<file path="src/rtl/pc_ir_unit.sv">
// Fetch-side register stage of the multicycle CPU: PC, IR and ALUOut registers,
// PC sequencing from the control FSM strobes, and a retired-instruction counter.
module pc_ir_unit #(
  parameter int unsigned ADDR_W   = 16,
  parameter int unsigned RESET_PC = 0,
  parameter int unsigned CNT_W    = 32
) (
  input  logic              clock,
  input  logic              reset,
  input  logic              PCWrite,
  input  logic              PCWriteCond,
  input  logic [1:0]        PCSource,
  input  logic              IRWrite,
  input  logic              Instr26,
  input  logic [31:0]       imem_data,
  input  logic [31:0]       alu_result,
  input  logic              alu_zero,
  output logic [ADDR_W-1:0] imem_addr,
  output logic [ADDR_W-1:0] pc,
  output logic [5:0]        opcode,
  output logic [4:0]        rs,
  output logic [4:0]        rt,
  output logic [4:0]        rd,
  output logic [15:0]       imm,
  output logic [31:0]       alu_out,
  output logic              branch_taken,
  output logic [CNT_W-1:0]  instr_count,
  output logic              pcsrc_err
);

  logic [ADDR_W-1:0] pc_q, pc_d;
  logic [31:0]       ir_q, ir_d;
  logic [31:0]       alu_out_q;
  logic [CNT_W-1:0]  instr_count_q, instr_count_d;
  logic              pcsrc_err_q, pcsrc_err_d;
  logic              pc_en;

  // Zero-extended copies so any ADDR_W (narrower or wider than 32) slices cleanly.
  logic [ADDR_W+31:0] alu_result_ext, alu_out_ext, ir_ext;
  logic               unused_ext;

  assign alu_result_ext = {{ADDR_W{1'b0}}, alu_result};
  assign alu_out_ext    = {{ADDR_W{1'b0}}, alu_out_q};
  assign ir_ext         = {{ADDR_W{1'b0}}, ir_q};
  assign unused_ext     = ^{alu_result_ext, alu_out_ext, ir_ext};

  always_comb begin
    branch_taken  = PCWriteCond & (alu_zero ^ Instr26);
    pc_en         = PCWrite | branch_taken;
    pc_d          = pc_q;
    pcsrc_err_d   = pcsrc_err_q;
    ir_d          = ir_q;
    instr_count_d = instr_count_q;

    if (pc_en) begin
      unique case (PCSource)
        2'd0:    pc_d = alu_result_ext[ADDR_W-1:0];
        2'd1:    pc_d = alu_out_ext[ADDR_W-1:0];
        2'd2:    pc_d = ir_ext[ADDR_W-1:0];
        default: pcsrc_err_d = 1'b1;  // illegal select: hold PC, flag sticks until reset
      endcase
    end

    if (IRWrite) begin
      ir_d          = imem_data;
      instr_count_d = instr_count_q + 1'b1;
    end
  end

  always_ff @(posedge clock or negedge reset) begin
    if (!reset) begin
      pc_q          <= ADDR_W'(RESET_PC);
      ir_q          <= '0;
      alu_out_q     <= '0;
      instr_count_q <= '0;
      pcsrc_err_q   <= 1'b0;
    end else begin
      pc_q          <= pc_d;
      ir_q          <= ir_d;
      alu_out_q     <= alu_result;
      instr_count_q <= instr_count_d;
      pcsrc_err_q   <= pcsrc_err_d;
    end
  end

  assign pc          = pc_q;
  assign imem_addr   = pc_q;
  assign opcode      = ir_q[31:26];
  assign rs          = ir_q[25:21];
  assign rt          = ir_q[20:16];
  assign rd          = ir_q[15:11];
  assign imm         = ir_q[15:0];
  assign alu_out     = alu_out_q;
  assign instr_count = instr_count_q;
  assign pcsrc_err   = pcsrc_err_q;

endmodule

</file>
<file path="config.mk">
export PLATFORM = ihp-sg13g2
export DESIGN_NAME = pc_ir_unit
export DESIGN_NICKNAME = d
export VERILOG_FILES = /design/src/rtl/pc_ir_unit.sv
export SDC_FILE = /design/constraint.sdc
export NUM_CORES = 1
export LEC_CHECK = 0
export ABC_AREA = 1
export BUFFER_PORTS_ARGS = -buffer_cell sg13g2_buf_2
export CORE_MARGIN = 20
export CORE_UTILIZATION = 48
export CTS_CLUSTER_SIZE = 5
export DETAILED_ROUTE_END_ITERATION = 10
export GPL_ROUTABILITY_DRIVEN = 0
export PLACE_DENSITY = 0.82
export SYNTH_ARGS = -nofsm -noshare
export SYNTH_HDL_FRONTEND = slang
export SYNTH_SLANG_ARGS = --single-unit
</file>
<file path="constraint.sdc">
create_clock -name clock -period 2.22 [get_ports clock]
set_input_delay 0.444 -clock clock [delete_from_list [all_inputs] [get_ports clock]]
set_output_delay 0.444 -clock clock [all_outputs]
set_load 0.05 [all_outputs]
</file>
==> results.md, run 1 <==
* # IOs at 208
* Worst Hold Class: in2reg
* Crit-path max FO at 5
* Setup-failing EPs final at 0
* Violated checks: fanout limit
* Via density at 5.41
* Die Ht at 170 µm
* Relative slew margins at 86.7%
* Crit path max-delay family: simple AND/OR/NAND/NOR gates
* First drt pass iteration count at 4
* Largest family of logic cells by synthesized area: multiplexers
* Type of origin of the critical path: flop
* Final net count at 676
* ANT nets after route at 0
* Pins over their fanout limit at 1
* Share of cells above drive strength 1 at 42.5%
* Core Area at 16,100 µm²
* Seq/Total Area, Yosys at 68.7%
* CP Capture Type: flop
* Worst slew pin tran at 334 ps
* Tot Pwr at 5.69 mW
* Cts repair resizes at 0
* Multiplexer share of the synthesized area at 10.8%
* Slew Limit Fails at 0
* Compound-cell area share of the yosys netlist at 5.08%
* Final hold viol count at 0
* Pre-CTS setup slack at 106 ps
* DRC Markers at 0
* CTS Buf Count at 49
* Hold Buf Count CTS at 0
* Setup TNS at 0 ps
* Mapped Area at 8060 µm²
* Port bufs at 207
* YS warnings at 1
* TritonCTS clock tree: built
* WP data arrival at 2240 ps
* Die ar. at 28,800 µm²
* Final worst setup slack at 288 ps
* Detail Placement HPWL at 15.1 mm
* Worst setup path category: reg2reg
* Hold slack at 108 ps
* Depth of the CTS H-tree at 5
* Worst VDD drop at 0.0111 V
* Synthesized Nets at 415
* CTS Sinks at 113
* Vias post-DR at 3,335
* Tapcell Cnt at 0
* Largest net degree at the start of global routing at 17
* Clock skew at 8.33 ps
* Max-Cap Viols at 0
* Slowest Stage Delay on Critical Path at 240 ps
* Most used cell, CP: nor3_2
* #FFs+latches synth at 113
* Initial Util at 50.0%
* P_leak at 411 nW
* CP required at 2530 ps
* RSZ-0062 raised after global routing: no
* Tcrit/Tclk final at 87.0%
* Buffers and inverters on the worst path at 1
* # Post-CTS Setup Buffers at 0
* First-pass GRT wire length at 27.6 mm
* Site Rows at 33
* DR iter-0 viols at 91
* Area Overhead vs Synth at 35.0%
* Crit path cell chain: inv_1 -> nor3_1 -> nand2_1 -> nor3_2 -> nand4_1 -> nor3_2 -> nand3_1 -> nor3_2 -> nand3_1 -> nor2b_1
* P per Cell Area at 523 nW/µm²
* Cells after Synth at 342
* Die width at 170 µm
* ANT cells at 0
* Clock transition at path regs at 40 ps
* Synth cell types at 21
* CTS max path bufs at 3
* Vias in the first global route at 3,671
* Fraction of synthesized cell area in xor and xnor cells at 4.14%
* Simple-gate share of the synthesized area at 6.35%
* Fin crit period at 1930 ps
* Status: finished, violations left
* Initial antenna violation count at 0
* GR Overflow Total at 0
* Synth Area per Inst at 23.6 µm²
* Worst-skew pair later-pin latency at 420 ps
* GRT Overall Usage at 8.72%
* WL final at 18.8 mm
* Final core occ at 67.6%
* CP max-delay cell: nand4_1
* Fmax at 0.518 GHz
* Root Driver: buf_4
* Wire per inst at 30.6 µm
## registers in the layout (all words and copies together), names as in the netlist
signal and flops:
instr_count 32, ir_q 32, imem_addr 16, pcsrc_err 1, alu_out 32
## final cells by class
cell class                 count  area (µm²)
clock buffer                  49         856
clock inverter                15        81.6
fill                         743        5220
inverter                      30         163
multi-input combinational    169        2130
sequential                   113        5540
timing repair buffer         240        2120
## worst paths after layout
| check | start | to | slack, ps | depth (start not counted) |
|---|---|---|---|---|
| min reg2reg | pcsrc_err | pcsrc_err | 290 | 2 |
| max reg2reg | instr_count[8] | instr_count[27] | 290 | 10 |
| min | alu_result[31] | alu_out[31] | 110 | 1 |
| max in group asynchronous | reset | alu_out[28] | 1360 | 4 |
| max | instr_count[8] | instr_count[27] | 290 | 10 |
| min in group asynchronous | reset | ir_q[15] | 290 | 1 |
## routing by layer
| layer | wire length, µm | up-vias | GRT usage (%) |
|---|---|---|---|
| Metal1 | - | 1761 | - |
| Metal2 | 9970 | 1548 | 21.4 |
| Metal4 | 99 | 0 | 0 |
| Metal5 | 0 | - | 0 |
| Metal3 | 8770 | 26 | 14.3 |
## report_power, final
part	switching (mW)	internal [mW]
clock	0.611	1.09
sequential	0.105	2.95
combinational	0.652	0.292
## metrics by stage
stage               cells  instance area [µm²]
floorplan             342                 8060
global placement      552                 9940
detailed placement    552                 9940
finish                616                10900
CTS                   616                10900
global route          616                10900
## synth_stat cells
cell type	number	area (µm²)
inv_1	30	163
nor2b_1	12	109
nand3_1	5	45.4
mux2_1	48	871
o21ai_1	20	181
nand2_1	13	94.3
a21oi_1	6	54.4
buf_8	1	23.6
and2_1	1	9.07
nand4_1	6	65.3
buf_1	29	210
nand2_2	1	10.9
nor2_1	9	65.3
xnor2_1	12	174
a22oi_1	16	174
nor4_1	1	10.9
nor3_2	4	65.3
xor2_1	11	160
nand2b_1	1	9.07
nor3_1	3	27.2
dfrbpq_1	113	5540
## worst register-to-register path, stage delays in order, from the launching register on
cell	delay (ps)
dfrbpq_1	200
inv_1	70
nor3_1	160
nand2_1	130
nor3_2	170
nand4_1	240
nor3_2	180
nand3_1	230
nor3_2	200
nand3_1	140
nor2b_1	100
## layout by cell type, fill, tap and decap left out
cell type	n
nor2_1	9
nand2b_1	1
xnor2_1	12
buf_8	16
o21ai_1	20
nor4_1	1
nand3_1	5
nor2b_1	12
a21oi_1	6
inv_1	45
mux2_1	48
buf_1	32
buf_2	208
nand2_1	13
nand4_1	6
nand2_2	1
dfrbpq_1	113
and2_1	1
xor2_1	11
buf_4	33
nor3_2	4
a22oi_1	16
nor3_1	3
## logic make-up (layout without fill, tap and decap cells)
| logic type | count (synthesis) | count (layout) |
|---|---|---|
| mux | 48 | 48 |
| compound gates | 42 | 42 |
| xor+xnor | 23 | 23 |
| simple gates | 56 | 56 |
| flops | 113 | 113 |
| buf+inv | 60 | 334 |
(Power assumes the default switching activity.)
==> run 2, diff against run 1 <==
- RECOVER_POWER: unset -> 50
==> results.md, run 2 (same netlist as run 1, synthesis figures left out) <==
* DR iter-0 viols at 101 (was 91)
* Crit path cell chain: nand2_1 -> nor3_1 -> nand3_1 -> nor3_2 -> nand4_1 -> nor3_2 -> nand3_1 -> nor3_2 -> nand3_1 -> nor2b_1 (was inv_1 -> nor3_1 -> nand2_1 -> nor3_2 -> nand4_1 -> nor3_2 -> nand3_1 -> nor3_2 -> nand3_1 -> nor2b_1)
* CTS Sinks at 113 (unchanged)
* GR Overflow Total at 0 (unchanged)
* Fmax at 0.510 GHz (was 0.518 GHz)
* P per Cell Area at 525 nW/µm² (was 523 nW/µm²)
* Worst Hold Class: in2reg (unchanged)
* Via density at 5.44 (was 5.41)
* Fin cells at 616 (unchanged)
* Type of origin of the critical path: flop (unchanged)
* ANT nets after route at 0 (unchanged)
* GRT Overall Usage at 8.72% (unchanged)
* Largest net degree at the start of global routing at 17 (unchanged)
* Final core occ at 67.3% (was 67.6%)
* Register area at 5540 µm² (unchanged)
* Commonest non-fill, non-tap cell in the layout: buf_2 (unchanged)
* Vias post-DR at 3,348 (was 3,335)
* Die ar. at 28,800 µm² (unchanged)
* TritonCTS clock tree: built (unchanged)
* WL final at 18.9 mm (was 18.8 mm)
* Cts repair resizes at 0 (unchanged)
* Site Rows at 33 (unchanged)
* Initial antenna violation count at 0 (unchanged)
* Depth of the CTS H-tree at 5 (unchanged)
* Die Ht at 170 µm (unchanged)
* DRC Markers at 0 (unchanged)
* Core Area at 16,100 µm² (unchanged)
* Worst slew pin tran at 322 ps (was 334 ps)
* Crit-path max FO at 5 (unchanged)
* Root Driver: buf_4 (unchanged)
* Vias in the first global route at 3,671 (unchanged)
* Detail Placement HPWL at 15.1 mm (unchanged)
* CP Capture Type: flop (unchanged)
* Placed Area at 9940 µm² (unchanged)
* Tapcell Cnt at 0 (unchanged)
* Tot Pwr at 5.69 mW (about the same)
* Share of cells above drive strength 1 at 39.1% (was 42.5%)
* Worst VDD drop at 0.0111 V (about the same)
* ANT cells at 0 (unchanged)
* Hold Buf Count CTS at 0 (unchanged)
* First-pass GRT wire length at 27.6 mm (unchanged)
* Placed cell count at 552 (unchanged)
* Area Overhead vs Synth at 34.5% (was 35.0%)
* Port bufs at 207 (unchanged)
* CP required at 2530 ps (about the same)
* Final hold viol count at 0 (unchanged)
* Area of the multi-input gates at 2120 µm² (was 2130 µm²)
* Final net count at 676 (unchanged)
* Violated checks: fanout limit (unchanged)
* Tcrit/Tclk final at 88.4% (was 87.0%)
* Slowest Stage Delay on Critical Path at 240 ps (about the same)
* Fin crit period at 1960 ps (was 1930 ps)
* Die width at 170 µm (unchanged)
* Setup-failing EPs final at 0 (unchanged)
* CP max-delay cell: nand4_1 (unchanged)
* # Post-CTS Setup Buffers at 0 (unchanged)
* WP data arrival at 2270 ps (was 2240 ps)
* First drt pass iteration count at 4 (unchanged)
* Relative slew margins at 87.2% (was 86.7%)
* Slew Limit Fails at 0 (unchanged)
* # IOs at 208 (unchanged)
* Worst setup path category: reg2reg (unchanged)
* Clock transition at path regs at 40 ps (about the same)
* Buffers and inverters on the worst path at 0 (was 1)
* Wire per inst at 30.6 µm (about the same)
* Fillers at 756 (was 743)
* CTS max path bufs at 3 (unchanged)
* Pre-CTS setup slack at 106 ps (unchanged)
* Crit path max-delay family: simple AND/OR/NAND/NOR gates (unchanged)
* Final worst setup slack at 257 ps (was 288 ps)
* Worst-skew pair later-pin latency at 420 ps (about the same)
* Clock skew at 8.60 ps (was 8.33 ps)
* P_leak at 410 nW (was 411 nW)
* Initial Util at 50.0% (unchanged)
* Status: finished, violations left (unchanged)
* Pins over their fanout limit at 1 (unchanged)
* Hold slack at 107 ps (was 108 ps)
* Max-Cap Viols at 0 (unchanged)
* Commonest non-fill, non-tap cells in the layout: 189 x buf_2, 113 x dfrbpq_1, 51 x buf_1 (was 208 x buf_2, 113 x dfrbpq_1, 48 x mux2_1)
* RSZ-0062 raised after global routing: no (unchanged)
* Design area at 10,800 µm² (was 10,900 µm²)
* Setup TNS at 0 ps (unchanged)
* CTS Buf Count at 49 (unchanged)
[run 2: worst paths after layout]
path	from	end	slack [ps]	depth (start not counted)
setup reg to reg	instr_count[0]	instr_count[27]	260	10
hold / removal	alu_result[31]	alu_out[31]	110	1
min in group asynchronous	reset	ir_q[15]	380	1
max in group asynchronous	reset	alu_out[28]	1210	4
hold reg to reg	pcsrc_err	pcsrc_err	290	2
setup / recovery	instr_count[0]	instr_count[27]	260	10
[run 2: cell type report]
| type | instances | area share [%] |
|---|---|---|
| flip-flops and latches | 113 | 51.1 |
| multi-input cells | 169 | 19.5 |
| repair buffers | 240 | 19.2 |
| clock buffers | 49 | 7.90 |
| inverters | 30 | 1.51 |
| clock inverters | 15 | 0.753 |
[run 2: routing by layer]
layer | wire length [µm] | up-vias | global-route usage (%)
Metal5 | 23 | - | 0
Metal2 | 10000 | 1556 | 21.4
Metal4 | 88 | 2 | 0
Metal1 | - | 1762 | -
Metal3 | 8730 | 28 | 14.3
[run 2: where the power goes]
| group | switching (mW) | internal [mW] | total, mW |
|---|---|---|---|
| clock network | 0.610 | 1.09 | 1.70 |
| registers | 0.104 | 2.95 | 3.05 |
| logic | 0.649 | 0.287 | 0.936 |
